===== config.mk =====
export PLATFORM = ihp-sg13g2
export DESIGN_NAME = dpram_port_arbiter
export DESIGN_NICKNAME = d
export VERILOG_FILES = /design/src/rtl/dpram_port_arbiter.sv
export SDC_FILE = /design/constraint.sdc
export NUM_CORES = 1
export LEC_CHECK = 0
export ABC_CLOCK_PERIOD_IN_PS = 1250
export BUFFER_PORTS_ARGS = -buffer_cell sg13g2_buf_2
export CAP_MARGIN = 40
export CORE_MARGIN = 20
export CORE_UTILIZATION = 47
export CTS_BUF_LIST = sg13g2_buf_16
export CTS_CLUSTER_DIAMETER = 80
export DETAILED_ROUTE_END_ITERATION = 7
export PLACE_DENSITY = 0.94
export SLEW_MARGIN = 20
export SYNTH_ARGS = -nofsm -noshare
export SYNTH_HDL_FRONTEND = slang
export SYNTH_SLANG_ARGS = --single-unit

===== constraint.sdc =====
create_clock -name clk -period 1.25 [get_ports clk]
set_input_delay 0.25 -clock clk [delete_from_list [all_inputs] [get_ports clk]]
set_output_delay 0.25 -clock clk [all_outputs]
set_load 0.02 [all_outputs]

===== src/rtl/dpram_port_arbiter.sv =====
// Round-robin arbiter that shares one synchronous-read RAM port between
// NUM_REQ requesters. Requests are accepted with a valid/ready handshake.
// One access issues per cycle, and every access (read or write) gets a
// response strobe two cycles after it is accepted.
//
// Ports:
//   clk, rst_n          clock; asynchronous active-low reset
//   req_valid/req_ready per-requester request handshake (ready is one-hot or zero)
//   req_we              per-requester write enable (1=write, 0=read)
//   req_addr/req_wdata  flat per-requester address / write data
//   rsp_valid           per-requester response strobe (one-hot or zero)
//   rsp_rdata           read data for the strobed requester (old word on writes)
//   ram_we/ram_addr/ram_wdata  registered RAM port controls
//   ram_rdata           RAM read data (registered inside the RAM, 1-cycle)
module dpram_port_arbiter #(
  parameter int unsigned NUM_REQ    = 4,
  parameter int unsigned DATA_WIDTH = 32,
  parameter int unsigned ADDR_WIDTH = 8
) (
  input  logic                          clk,
  input  logic                          rst_n,
  input  logic [NUM_REQ-1:0]            req_valid,
  output logic [NUM_REQ-1:0]            req_ready,
  input  logic [NUM_REQ-1:0]            req_we,
  input  logic [NUM_REQ*ADDR_WIDTH-1:0] req_addr,
  input  logic [NUM_REQ*DATA_WIDTH-1:0] req_wdata,
  output logic [NUM_REQ-1:0]            rsp_valid,
  output logic [DATA_WIDTH-1:0]         rsp_rdata,
  output logic                          ram_we,
  output logic [ADDR_WIDTH-1:0]         ram_addr,
  output logic [DATA_WIDTH-1:0]         ram_wdata,
  input  logic [DATA_WIDTH-1:0]         ram_rdata
);

  localparam int unsigned ID_W = (NUM_REQ > 1) ? $clog2(NUM_REQ) : 1;

  typedef logic [ID_W-1:0] id_t;

  id_t                   rr_ptr_q,    rr_ptr_d;
  logic                  ram_we_q,    ram_we_d;
  logic [ADDR_WIDTH-1:0] ram_addr_q,  ram_addr_d;
  logic [DATA_WIDTH-1:0] ram_wdata_q, ram_wdata_d;
  logic                  s1_vld_q,    s1_vld_d;
  id_t                   s1_id_q,     s1_id_d;
  logic                  s2_vld_q,    s2_vld_d;
  id_t                   s2_id_q,     s2_id_d;

  logic                  grant_vld;
  id_t                   grant_id;
  logic                  sel_we;
  logic [ADDR_WIDTH-1:0] sel_addr;
  logic [DATA_WIDTH-1:0] sel_wdata;

  // Round-robin search starting at rr_ptr, wrapping modulo NUM_REQ
  always_comb begin : p_arb
    int unsigned cand;
    grant_vld = 1'b0;
    grant_id  = '0;
    cand      = 0;
    for (int unsigned k = 0; k < NUM_REQ; k++) begin
      cand = (32'(rr_ptr_q) + k) % NUM_REQ;
      if (!grant_vld && req_valid[id_t'(cand)]) begin
        grant_vld = 1'b1;
        grant_id  = id_t'(cand);
      end
    end
  end

  // Select the granted requester's payload
  always_comb begin
    sel_we    = 1'b0;
    sel_addr  = '0;
    sel_wdata = '0;
    for (int unsigned i = 0; i < NUM_REQ; i++) begin
      if (grant_id == id_t'(i)) begin
        sel_we    = req_we[i];
        sel_addr  = req_addr[i*ADDR_WIDTH +: ADDR_WIDTH];
        sel_wdata = req_wdata[i*DATA_WIDTH +: DATA_WIDTH];
      end
    end
  end

  // Ready is gated by rst_n so nothing is handshaken while reset is held
  always_comb begin
    req_ready = '0;
    if (grant_vld && rst_n) begin
      req_ready[grant_id] = 1'b1;
    end
  end

  // Next-state: pointer advance, issue stage, and response pipeline
  always_comb begin
    rr_ptr_d    = rr_ptr_q;
    ram_we_d    = 1'b0;
    ram_addr_d  = ram_addr_q;
    ram_wdata_d = ram_wdata_q;
    s1_vld_d    = grant_vld;
    s1_id_d     = grant_id;
    s2_vld_d    = s1_vld_q;
    s2_id_d     = s1_id_q;
    if (grant_vld) begin
      rr_ptr_d    = (grant_id == id_t'(NUM_REQ - 1)) ? '0 : grant_id + id_t'(1);
      ram_we_d    = sel_we;
      ram_addr_d  = sel_addr;
      ram_wdata_d = sel_wdata;
    end
  end

  always_ff @(posedge clk or negedge rst_n) begin
    if (!rst_n) begin
      rr_ptr_q    <= '0;
      ram_we_q    <= 1'b0;
      ram_addr_q  <= '0;
      ram_wdata_q <= '0;
      s1_vld_q    <= 1'b0;
      s1_id_q     <= '0;
      s2_vld_q    <= 1'b0;
      s2_id_q     <= '0;
    end else begin
      rr_ptr_q    <= rr_ptr_d;
      ram_we_q    <= ram_we_d;
      ram_addr_q  <= ram_addr_d;
      ram_wdata_q <= ram_wdata_d;
      s1_vld_q    <= s1_vld_d;
      s1_id_q     <= s1_id_d;
      s2_vld_q    <= s2_vld_d;
      s2_id_q     <= s2_id_d;
    end
  end

  // Response: RAM data lines up with the stage-2 tag
  always_comb begin
    rsp_valid = '0;
    if (s2_vld_q) begin
      rsp_valid[s2_id_q] = 1'b1;
    end
    rsp_rdata = ram_rdata;
  end

  assign ram_we    = ram_we_q;
  assign ram_addr  = ram_addr_q;
  assign ram_wdata = ram_wdata_q;

endmodule

Yosys cells after proc, flatten, opt, wreduce, memory -nomap -nowiden

Cells that the tools add are included.

Reductions and logical operators: 10
$add $sub $neg: 4
Muxes and demuxes: 36
$lt $le $gt $ge: 8
Equal/unequal tests: 3

Operators by type and width:

| kind                                                | count |
|---|---|
| two-way mux 32 bit                                  | 4 |
| two-way mux 8 bit                                   | 4 |
| < comparator 2 x 3 -> 1 bit, second input constant  | 6 |
| two-way mux 1 bit                                   | 15 |
| two-way mux 2 bit                                   | 5 |
| binary-select mux 1 bit (select 2 bit)              | 4 |
| two-way mux 4 bit                                   | 2 |
| logical AND 1 bit                                   | 6 |
| adder 2 x 1 -> 2 bit, second input constant         | 2 |
| adder 2 bit, second input constant                  | 2 |
| demux 1 bit (select 2 bit)                          | 2 |
| == test 2 bit, second input constant                | 2 |
| >= comparator 2 x 1 -> 1 bit, second input constant | 2 |
| zero test 1 bit                                     | 3 |
| == test 2 x 1 -> 1 bit, second input constant       | 1 |
| zero test 2 bit                                     | 1 |

Register bits after elaboration: 49
Input port bits: 202
Output and inout bits: 81

Longest topological paths before layout

Gate-level depths: netlist of the first run.

Depth after elaboration: 18
Gate-level depth with buffers: 9
Mapped depth without buffers: 6

Least setup slack after synthesis of the first run

OpenSTA, ideal clock, no wires.

Path kind: input -> output
From: in req_valid[0]
To: out req_ready[1]
Arrival time: 0.996 ns
Cell stages on the path: 6
Data required time: 1.000 ns
Path slack: 0.004 ns
Path through: buf_8 or2_1 a221oi_1 buf_2 buf_2 nor2b_1

Longest elaborated chain between the ends: 17
Elaborated cells between the ends (all ways): 29
Classes of those cells: 2 x order compare; 19 x mux; 8 x reduce/logical

Ends and longest elaborated chain:

| item                                                                                              | line | source |
|---|---|---|
| from (decl)                                                                                       | 22   | `input logic [NUM_REQ-1:0] req_valid,` |
| binary-select mux 1 bit (select 2 bit)                                                            | 62   | `if (!grant_vld && req_valid[id_t'(cand)]) begin` |
| two-way mux 1 bit (not written as such)                                                           | 62   |  |
| two-way mux 1 bit                                                                                 | 62   |  |
| zero test 1 bit                                                                                   | 62   |  |
| logical AND 1 bit                                                                                 | 62   |  |
| two-way mux 1 bit                                                                                 | 62   |  |
| zero test 1 bit                                                                                   | 62   |  |
| logical AND 1 bit                                                                                 | 62   |  |
| two-way mux 1 bit                                                                                 | 62   |  |
| zero test 1 bit                                                                                   | 62   |  |
| logical AND 1 bit                                                                                 | 62   |  |
| two-way mux 2 bit                                                                                 | 62   |  |
| < comparator 2 x 3 -> 1 bit (not written as such) or >= comparator 2 x 1 -> 1 bit (tied branches) | 87   | `req_ready[grant_id] = 1'b1;` |
| logical AND 1 bit (not written as such)                                                           | 87   |  |
| two-way mux 1 bit (not written as such)                                                           | 87   |  |
| demux 1 bit (select 2 bit)                                                                        | 87   |  |
| two-way mux 4 bit (*)                                                                             | 86   | `if (grant_vld && rst_n) begin` |
| to (decl)                                                                                         | 23   | `output logic [NUM_REQ-1:0] req_ready,` |

Every way passes the cells marked *; elsewhere a longest branch is shown, timed or not. The select of a mux whose other input is x is not followed.

Worst setup path after layout of the first run

From: reg rr_ptr_q[1]
To: out req_ready[0]

Longest elaborated chain between the ends: 17
Elaborated cells between the ends (all ways): 32
Classes of those cells: 3 x add/sub; 2 x order compare; 19 x mux; 8 x reduce/logical

Ends and longest elaborated chain:

| item                                                                                 | line | source |
|---|---|---|
| from (decl)                                                                          | 39   | `id_t rr_ptr_q, rr_ptr_d;` |
| from (signal assigned)                                                               | 120  | `rr_ptr_q <= rr_ptr_d;` |
| parallel branches: the longest is 16 deep, another holds < comparator 2 x 3 -> 1 bit | n/a  |  |
| two-way mux 4 bit (*)                                                                | 86   |  |

Every way passes the cells marked *. The select of a mux whose other input is x is not followed.

==> impl_results.md, run 1 <==
- Clock Power Share: 20.3%
- Total wire length: 23,600 µm
- Post-synthesis xor/xnor area fraction: 0%
- N_taps: 0
- Total design power: 7.68 mW
- Fmax: 0.787 GHz
- Setup Crit Path Kind: flop to primary output
- Worst-Margin Slew: 0.222 ns
- Clock latency on the worst-skew pair: 0.17 ns
- DRC Markers: 0
- TritonCTS clock tree: done
- Sequential group share of total power: 39.5%
- Antenna Cells: 0
- Antenna violations before repair: 0
- Max-fanout violation count: 0
- Worst Setup Start Kind: flop
- I/O pin total: 283
- Die Area: 28,400 µm²
- Area share of and/or/nand/nor cells after synthesis: 15.8%
- Share of layout cells above drive strength 1: 38.8%
- Area Overhead vs Synth: 41.3%
- # setup viols final: 2
- Lkg Pwr: 413 nW
- Unique masters post-synth: 26
- Fin. Hold Viols: 0
- Post-layout util: 68.5%
- Synth Cell Area: 7750 µm²
- Max-slew violation count: 0
- FF+latch count, synth: 49
- Starting Density: 48.5%
- P_sw: 2.26 mW
- Crit path required time: 1.00 ns
- Pre-CTS setup slack: -0.246 ns
- Post-Synthesis Cells: 560
- Seq/Total Area, Yosys: 31.0%
- Die width: 168 µm
- Vias in the first global route: 4,977
- Fin Hold WS: 0.190 ns
- Overall Global Routing Usage: 10.9%
- Fillers: 762
- Placed cell area: 10,100 µm²
- Logic pwr share: 40.2%
- Vias: 5,089
- Status: finished with violations
- DP Cell Count: 821
- Max-slew headroom: 91.1%
- Metal3 wire len: 9520 µm
- Mean post-synth cell area: 13.8 µm²
- Clk pin slew, worst setup/hold paths: 0.02 ns
- Num CTS Buffers: 9
- Commonest non-fill, non-tap cell in the layout: buf_2
- Critical path's largest stage delay: 0.23 ns
- First-pass GRT wire length: 35,100 µm
- Skew final: 0.00435 ns
- I/O Buffers: 218
- Pin count of the biggest net entering global routing: 9
- Maximum fanout along the worst path: 7
- Sw frac: 29.4%
- Setup TNS: -0.0313 ns
- CP delay by family, top: simple AND/OR/NAND/NOR gates
- Crit share post-route: 102%
- Power density cells: 701 nW/µm²
- Wire length on Metal4: 1580 µm
- CTS H-tree depth: 3
- Core box area: 16,000 µm²
- Largest family of logic cells by synthesized area: compound AO/OA/AOI/OAI gates
- Sequential cell area: 2400 µm²
- Multi-input gate area: 3840 µm²
- Post-DR vias/cell: 5.99
- Post-Syn Nets: 762
- Metal2 WL: 12,500 µm
- Post-DP HPWL: 19,200 µm
- Compound-cell area share of the yosys netlist: 23.5%
- CP Capture Type: primary output
- Post-route setup slack: -0.0214 ns
- Mux share of post-synthesis cell area: 9.60%
- Worst min path class: flop to flop
- Layout Nets: 1,046
- Cells along the critical path: nor2b_1 -> mux2_1 -> a21o_2 -> nor2b_2 -> buf_2
- Arrival @ worst endpoint: 1.02 ns
- DRT Pass-1 Iters: 4
- Pint: 5.42 mW
- Row cnt: 33
- Die H: 168 µm
- Grt ovf: 0
- DR WL/cell: 27.8 µm
- Period minus WS final: 1.27 ns
- DR iter-0 viols: 299
- Design Area, Final: 11,000 µm²
- Max_cap viols: 0
- Ys Warns: 1
- Num Clock Sinks: 49
- Post-route ant nets: 0
- Finished Layout Cells: 849
- CP max stage cell: dfrbpq_2
- WP buf/inv: 1
- Clock root buffer: buf_16
- RSZ-0062 raised after global routing: yes
- Failing checks: setup timing
- Clk buf depth: 2
- RD Place Congestion: 0.598
- Maximum vdd ir drop: 10.7 mV
- Most frequent cells in the layout: buf_2 (244), inv_1 (108), o21ai_1 (83)
cell families (layout without fill, tap and decap cells):
| family | Yosys count | count (layout) |
|---|---|---|
| simple gates | 111 | 111 |
| buf+inv | 185 | 474 |
| compound gates | 174 | 174 |
| flops | 49 | 49 |
| mux | 41 | 41 |
routing by layer:
metal	track usage, %	share of wire [%]	vias up
Metal1	-	-	2527
Metal2	29.0	53	2291
Metal3	15.6	40	269
Metal4	0.580	6.7	2
Metal5	0	0.034	-
worst register-to-register path: cells and delay by family (launching register included):
family | cells | stage delay, ns
buffers and inverters | 3 | 0.28
multiplexers | 1 | 0.12
flip-flops | 1 | 0.23
AO/OA/AOI/OAI | 4 | 0.48
cells in the mapped netlist (all sizes together):
| cell type | number | area share [%] |
|---|---|---|
| and2 | 1 | 0.12 |
| buf | 82 | 13 |
| nor2b | 8 | 0.98 |
| nor3 | 2 | 0.23 |
| a221oi | 43 | 8.1 |
| nor4 | 1 | 0.28 |
| inv | 103 | 7.3 |
| a21o | 1 | 0.16 |
| and3 | 1 | 0.16 |
| or2 | 1 | 0.12 |
| nand2b | 4 | 0.47 |
| nor2 | 46 | 5.1 |
| o21ai | 83 | 9.7 |
| or4 | 42 | 7.9 |
| a21oi | 45 | 5.3 |
| nand2 | 5 | 0.47 |
| dfrbpq | 49 | 31 |
| a22oi | 2 | 0.28 |
| mux2 | 41 | 9.6 |
layout make-up:
cell class | instances | share of cell area [%]
clock buffer | 9 | 3.73
clock inverter | 7 | 0.348
inverter | 103 | 5.19
multi-input combinational | 326 | 35.0
sequential | 49 | 21.9
timing repair buffer | 355 | 33.8
power groups by stage:
stage          logic [mW]  registers, mW  clock network [mW]
2_1_floorplan        1.55           3.27                   0
3_3_place_gp         2.79           3.02                   0
3_5_place_dp         2.88           3.04                   0
4_1_cts              2.97           3.03                1.58
5_1_grt              3.31           3.08                1.63
6_report             3.09           3.03                1.56
registers in the layout, summed over array words and instances, names as in the netlist:
register / flops
ram_addr: 8
rr_ptr_q: 2
s1_id_q: 2
s2_id_q: 2
ram_wdata: 32
s2_vld_q: 1
s1_vld_q: 1
ram_we: 1
worst paths after layout:
check	slack (ns)	from	cells past startpoint	endpoint
worst min register to register	0.19	s1_vld_q	0	s2_vld_q
worst max-delay path	-0.02	rr_ptr_q[1]	5	req_ready[0]
min in group asynchronous	0.42	rst_n	2	ram_wdata[20]
max in group asynchronous	0.35	rst_n	4	ram_wdata[26]
worst min-delay path	0.19	s1_vld_q	0	s2_vld_q
worst max register to register	0.02	rr_ptr_q[1]	8	ram_wdata[31]
what timing repair did:
action                                  in CTS  in global routing
setup buffers                                9                  4
pin swaps                                    5                 15
hold buffers                                 0                  0
endpoints found under the setup margin      44                 42
gates resized for setup                     17                 27
Note: power is estimated with default switching activity, not from simulation.
==> run 2, diff against run 1 <==
- MAX_ROUTING_LAYER: default -> Metal4
==> impl_results.md, run 2 (synthesized netlist as in run 1, its figures left out) <==
- Status: finished with violations
- Failing checks: setup timing
- Worst min path class: flop to flop
- Clock root buffer: buf_16
- Layout Nets: 1,048 (+0.19%)
- Total design power: 7.78 mW (+1.3%)
- Antenna Cells: 0 (unchanged)
- Pin count of the biggest net entering global routing: 9 (unchanged)
- DRC Markers: 0 (unchanged)
- Skew final: 0.00221 ns (-0.00214 ns)
- Worst Setup Start Kind: flop
- RSZ-0062 raised after global routing: yes
- N_taps: 0 (unchanged)
- Grt ovf: 0 (unchanged)
- DR WL/cell: 28.0 µm (+0.77%)
- First-pass GRT wire length: 35,200 µm (+0.33%)
- Commonest non-fill, non-tap cell in the layout: buf_2
- Worst-Margin Slew: 0.224 ns (+0.00219 ns)
- Fin. Hold Viols: 0 (unchanged)
- RD Place Congestion: 0.750 (+25%)
- Post-CTS Hold Buffers: 0 (unchanged)
- Logic pwr share: 40.7% (+0.5 points)
- Clk buf depth: 2 (unchanged)
- Max-slew violation count: 0 (unchanged)
- P_sw: 2.29 mW (+1.5%)
- Sequential group share of total power: 39.2% (-0.3 points)
- Fillers: 754 (-1.0%)
- Sw frac: 29.5% (+0.079 points)
- Post-route ant nets: 0 (unchanged)
- Clock Power Share: 20.1% (-0.2 points)
- Row cnt: 33 (unchanged)
- Starting Density: 48.5% (unchanged)
- Maximum fanout along the worst path: 7 (unchanged)
- Die Area: 28,400 µm² (unchanged)
- # setup viols final: 3 (+1)
- CP Capture Type: primary output
- Maximum vdd ir drop: 12.4 mV (+17%)
- DR iter-0 viols: 353 (+18%)
- Core box area: 16,000 µm² (unchanged)
- Crit path required time: 1.00 ns (about the same)
- CTS H-tree depth: 3 (unchanged)
- Largest register FFs: 32 (unchanged)
- Num Clock Sinks: 49 (unchanged)
- Max-fanout violation count: 0 (unchanged)
- Post-DR vias/cell: 6.04 (+0.76%)
- Setup Crit Path Kind: flop to primary output
- Period minus WS final: 1.32 ns (+0.0446 ns)
- Max_cap viols: 0 (unchanged)
- Num CTS Buffers: 9 (unchanged)
- Fmax: 0.760 GHz (-3.4%)
- Die H: 168 µm (unchanged)
- Area Overhead vs Synth: 43.1%
- TritonCTS clock tree: done
- Share of layout cells above drive strength 1: 39.7% (+0.97 points)
- Clk pin slew, worst setup/hold paths: 0.02 ns (about the same)
- DRT Pass-1 Iters: 4 (unchanged)
- Most frequent cells in the layout: buf_2 (243), inv_1 (108), o21ai_1 (83)
- Lkg Pwr: 409 nW (-1.1%)
- Post-route setup slack: -0.0659 ns (-0.0446 ns)
- I/O pin total: 283 (unchanged)
- Power density cells: 701 nW/µm² (about the same)
- Arrival @ worst endpoint: 1.07 ns (+0.05 ns)
- Crit share post-route: 105% (+3.6 points)
- Post-layout util: 69.4% (+0.90 points)
- Overall Global Routing Usage: 15.1% (+4.3 points)
- Setup TNS: -0.118 ns (-0.0871 ns)
- Die width: 168 µm (unchanged)
- I/O Buffers: 218 (unchanged)
- Post-DP HPWL: 19,200 µm (unchanged)
- Vias in the first global route: 5,000 (+0.46%)
- Max-slew headroom: 91.1% (about the same)
- Vias: 5,140 (+1.0%)
- Antenna violations before repair: 0 (unchanged)
- Clock latency on the worst-skew pair: 0.16 ns (about the same)
- Pint: 5.48 mW (+1.1%)
- Total wire length: 23,900 µm (+1.0%)
run 2: cell count changes in the layout (fill, tap and decap cells not counted), sizes merged:
cell / before / now
buf: 364 / 366
run 2: worst paths after layout:
kind | startpoint | to | slack (ns) | cells past startpoint
min in group asynchronous | rst_n | ram_wdata[20] | 0.42 | 2
min | s1_id_q[1] | s2_id_q[1] | 0.19 | 0
max reg2reg | rr_ptr_q[1] | ram_wdata[31] | -0.02 | 8
max in group asynchronous | rst_n | ram_wdata[26] | 0.34 | 4
min reg2reg | s1_id_q[1] | s2_id_q[1] | 0.19 | 0
max | rr_ptr_q[1] | req_ready[1] | -0.07 | 6
run 2: per-stage QoR:
step                      std cells  hold WS (ns)  worst slack [ns]  area [µm²]
after global placement          821         0.184            -0.200       10100
final                           851         0.189           -0.0659       11100
after CTS                       846         0.188          -0.00830       10800
after global routing            851         0.194            -0.103       11100
after floorplan                 560         0.184           0.00358        7750
after detailed placement        821         0.184            -0.246       10100
run 2: power groups by stage:
| stage | logic [mW] | registers (mW) | clock network, mW |
|---|---|---|---|
| after detailed placement | 2.88 | 3.04 | 0 |
| final | 3.17 | 3.05 | 1.56 |
| after floorplan | 1.55 | 3.27 | 0 |
| after CTS | 2.97 | 3.03 | 1.58 |
| after global routing | 3.39 | 3.09 | 1.63 |
| after global placement | 2.79 | 3.02 | 0 |
run 2: layout make-up:
cell class / count / area [µm²] / share of cell area (%)
repair buffers: 357 / 3820 / 34.5
inverters: 103 / 568 / 5.12
clock buffers: 9 / 408 / 3.68
flip-flops and latches: 49 / 2400 / 21.7
multi-input cells: 326 / 3850 / 34.7
clock inverters: 7 / 38.1 / 0.343
run 2: timing repair:
action / in CTS / in global routing
setup endpoints to repair: 44 / 42
setup buffers: 9 / 7
pin swaps: 5 / 18
gates resized for setup: 17 / 45
run 2: per-layer routing:
layer	wire, µm	GRT usage, %	up-vias	part of all wire, %
Metal4	1670	0.580	0	7.0
Metal2	12600	29.1	2330	53
Metal5	0	-	-	0
Metal3	9610	15.5	278	40
Metal1	-	-	2532	-
run 2: worst max-delay path, cell delays in order, from the launching register on:
cell and delay (ns):
dfrbpq_2 0.22, nand2_2 0.05, nand2b_1 0.08, a221oi_1 0.21
buf_1 0.13, nor2b_1 0.10, buf_2 0.11
==> run 3, diff against run 2 <==
- ABC_AREA: default -> 1
- CORE_UTILIZATION: 47 -> 45
==> impl_results.md, run 3 <==
- Die Area: 26,400 µm² (-7.1%)
- CP Capture Type: primary output
- Ranking of synthesized cells by area: dfrbpq_1 (36%), nand3_1 (15%), nand2_1 (9.8%)
- Largest register FFs: 32 (unchanged)
- Period minus WS final: 1.76 ns (+0.439 ns)
- Post-route setup slack: -0.505 ns (-0.439 ns)
- Post-Syn Nets: 757 (-0.66%)
- Setup Crit Path Kind: flop to primary output
- Seq/Total Area, Yosys: 35.6% (+4.7 points)
- Share of layout cells above drive strength 1: 46.4% (+6.7 points)
- Hold Path Origin: s1_id_q[0]
- Die width: 162 µm (-3.6%)
- Fin Hold WS: 0.190 ns (+0.00164 ns)
- FF+latch count, synth: 49 (unchanged)
- Fmax: 0.570 GHz (-25%)
- Row cnt: 31 (-6.1%)
- RD Place Congestion: 0.798 (+6.3%)
- Unique masters post-synth: 22 (-15%)
- Synth Cell Area: 6740 µm² (-13%)
- Fillers: 615 (-18%)
- Vias in the first global route: 4,628 (-7.4%)
- Pin count of the biggest net entering global routing: 9 (unchanged)
- Die H: 162 µm (-3.6%)
- Multi-input gate area: 3860 µm² (+0.19%)
- I/O Buffers: 218 (unchanged)
- Mean post-synth cell area: 12.1 µm² (-12%)
- Sequential cell area: 2400 µm² (unchanged)
- I/O pin total: 283 (unchanged)
- Antenna Cells: 0 (unchanged)
- Grt ovf: 0 (unchanged)
- Most common library cells after synthesis: nand3_1 (115), nand2_1 (91), nor2_1 (61)
- Crit path required time: 1.00 ns (about the same)
- Post-DR vias/cell: 5.57 (-7.8%)
- Clock latency on the worst-skew pair: 0.16 ns (about the same)
- Total wire length: 23,200 µm (-2.8%)
- RSZ-0062 raised after global routing: yes
- Metal2 WL: 11,700 µm (-7.0%)
- Worst Setup Start Kind: flop
- Crit share post-route: 140% (+35 points)
- DR iter-0 viols: 250 (-29%)
- Clock root buffer: buf_16
- Failing checks: setup timing
- Max-slew headroom: 89.6% (-1.4 points)
- Metal3 wire len: 9990 µm (+4.0%)
- CTS H-tree depth: 3 (unchanged)
- First-pass GRT wire length: 32,700 µm (-7.1%)
- Top_reg_cell synth: dfrbpq_1
- Clk pin slew, worst setup/hold paths: 0.03 ns (about the same)
- Post-CTS Hold Buffers: 0 (unchanged)
- Status: finished with violations
- Antenna violations before repair: 0 (unchanged)
- Most frequent cell after synthesis: nand3_1
- DR WL/cell: 27.2 µm (-2.8%)
- DRT Pass-1 Iters: 5 (+1)
- Post-Synthesis Cells: 555 (-0.89%)
- Worst Setup SP: rr_ptr_q[0]
- R2R Path Start: rr_ptr_q[0]
- Num CTS Buffers: 9 (unchanged)
- Commonest non-fill, non-tap cell in the layout: buf_2
- Clk buf depth: 2 (unchanged)
- Design Area, Final: 10,800 µm² (-2.8%)
- Wire length on Metal4: 1490 µm (-11%)
- Worst-Margin Slew: 0.260 ns (+0.0358 ns)
- Ys Warns: 1 (unchanged)
- Overall Global Routing Usage: 15.4% (+0.25 points)
- Setup slack, reg-to-reg: -0.48 ns (-0.46 ns)
- Max-fanout violation count: 0 (unchanged)
- Arrival @ worst endpoint: 1.51 ns (+0.44 ns)
- Skew final: 0.00403 ns (+0.00182 ns)
- Setup TNS: -20.04 ns (-19.92 ns)
- TritonCTS clock tree: done
- N_taps: 0 (unchanged)
- Maximum fanout along the worst path: 8 (+1)
- Vias: 4,738 (-7.8%)
- Placed cell area: 9340 µm² (-8.0%)
- Worst min path class: flop to flop
- Max_cap viols: 0 (unchanged)
- Area Overhead vs Synth: 60.1%
- Core box area: 14,300 µm² (-11%)
- DRC Markers: 0 (unchanged)
- Yosys top cell by area: dfrbpq_1
- Fin. Hold Viols: 0 (unchanged)
- Most frequent cells in the layout: buf_2 (239), nand3_1 (115), buf_1 (63)
- Starting Density: 47.2% (-1.3 points)
- Area share of the largest cell type after synthesis: 35.6% (+4.7 points)
- # setup viols final: 48 (+45)
- Num Clock Sinks: 49 (unchanged)
- Layout Nets: 1,048 (unchanged)
- Max-slew violation count: 0 (unchanged)
- Post-route ant nets: 0 (unchanged)
- Post-DP HPWL: 17,600 µm (-8.5%)
## run 3: cell count changes in the layout (fill, tap and decap cells not counted), moves of 17 or more
cell,before,now
nor2b_1,4,43
a21oi_1,43,19
or4_1,42,0
mux2_1,41,0
inv_1,108,28
o21ai_1,83,8
a221oi_1,43,0
nand2_2,3,45
nand2_1,2,55
nor3_2,1,18
nor2_1,24,52
nand3_1,0,115
## run 3: layer usage
metal	track usage [%]	share of wire [%]
Metal2	27.6	50
Metal5	-	0
Metal4	0.678	6.4
Metal3	17.2	43
## run 3: per-stage QoR
| stage | instances | setup slack [ns] | utilization (%) |
|---|---|---|---|
| 6_report | 851 | -0.505 | 75.5 |
| 3_5_place_dp | 814 | -0.417 | 65.4 |
| 5_1_grt | 851 | -0.616 | 75.5 |
| 4_1_cts | 843 | -0.417 | 73.4 |
| 3_3_place_gp | 814 | -0.329 | 65.4 |
| 2_1_floorplan | 555 | -0.231 | - |
## run 3: cell families after synthesis
kind of cell | after synthesis | synth area share [%]
AO/OA/AOI/OAI | 34 | 4.58
XOR/XNOR | 2 | 0.431
buffers and inverters | 95 | 12.4
flip-flops | 49 | 35.6
AND/OR/NAND/NOR | 375 | 47.0
## run 3: final cells by class
| class | instances | share of cell area, % |
|---|---|---|
| clock buffers | 9 | 3.78 |
| clock inverters | 7 | 0.353 |
| inverters | 24 | 1.26 |
| multi-input cells | 411 | 35.8 |
| flip-flops and latches | 49 | 22.3 |
| repair buffers | 351 | 36.5 |
## run 3: timing repair
action | CTS | global route
setup buffers | 13 | 9
pin swaps | 34 | 34
setup endpoints to repair | 48 | 50
gates resized for setup | 91 | 38
## run 3: worst paths after layout
| kind | end | cells past startpoint |
|---|---|---|
| max reg2reg | ram_addr[1] | 15 |
| max in group asynchronous | ram_wdata[15] | 3 |
| min reg2reg | s2_id_q[0] | 0 |
| min in group asynchronous | ram_wdata[16] | 1 |
| max | req_ready[2] | 14 |
| min | s2_id_q[0] | 0 |
## run 3: critical path, cell delays in order (launching register included)
cell	delay, ns
dfrbpq_2	0.24
buf_2	0.11
nand2_1	0.06
inv_1	0.05
nor2_2	0.05
nor2_2	0.08
nor2_2	0.05
buf_1	0.08
nand2_2	0.03
nand3_1	0.09
nand2_2	0.07
buf_2	0.11
nand2_2	0.08
nor3_2	0.12
buf_2	0.13
Power of run 3 is not shown: default switching activity piles up to over one toggle a cycle in this logic, so the estimate is an artifact.
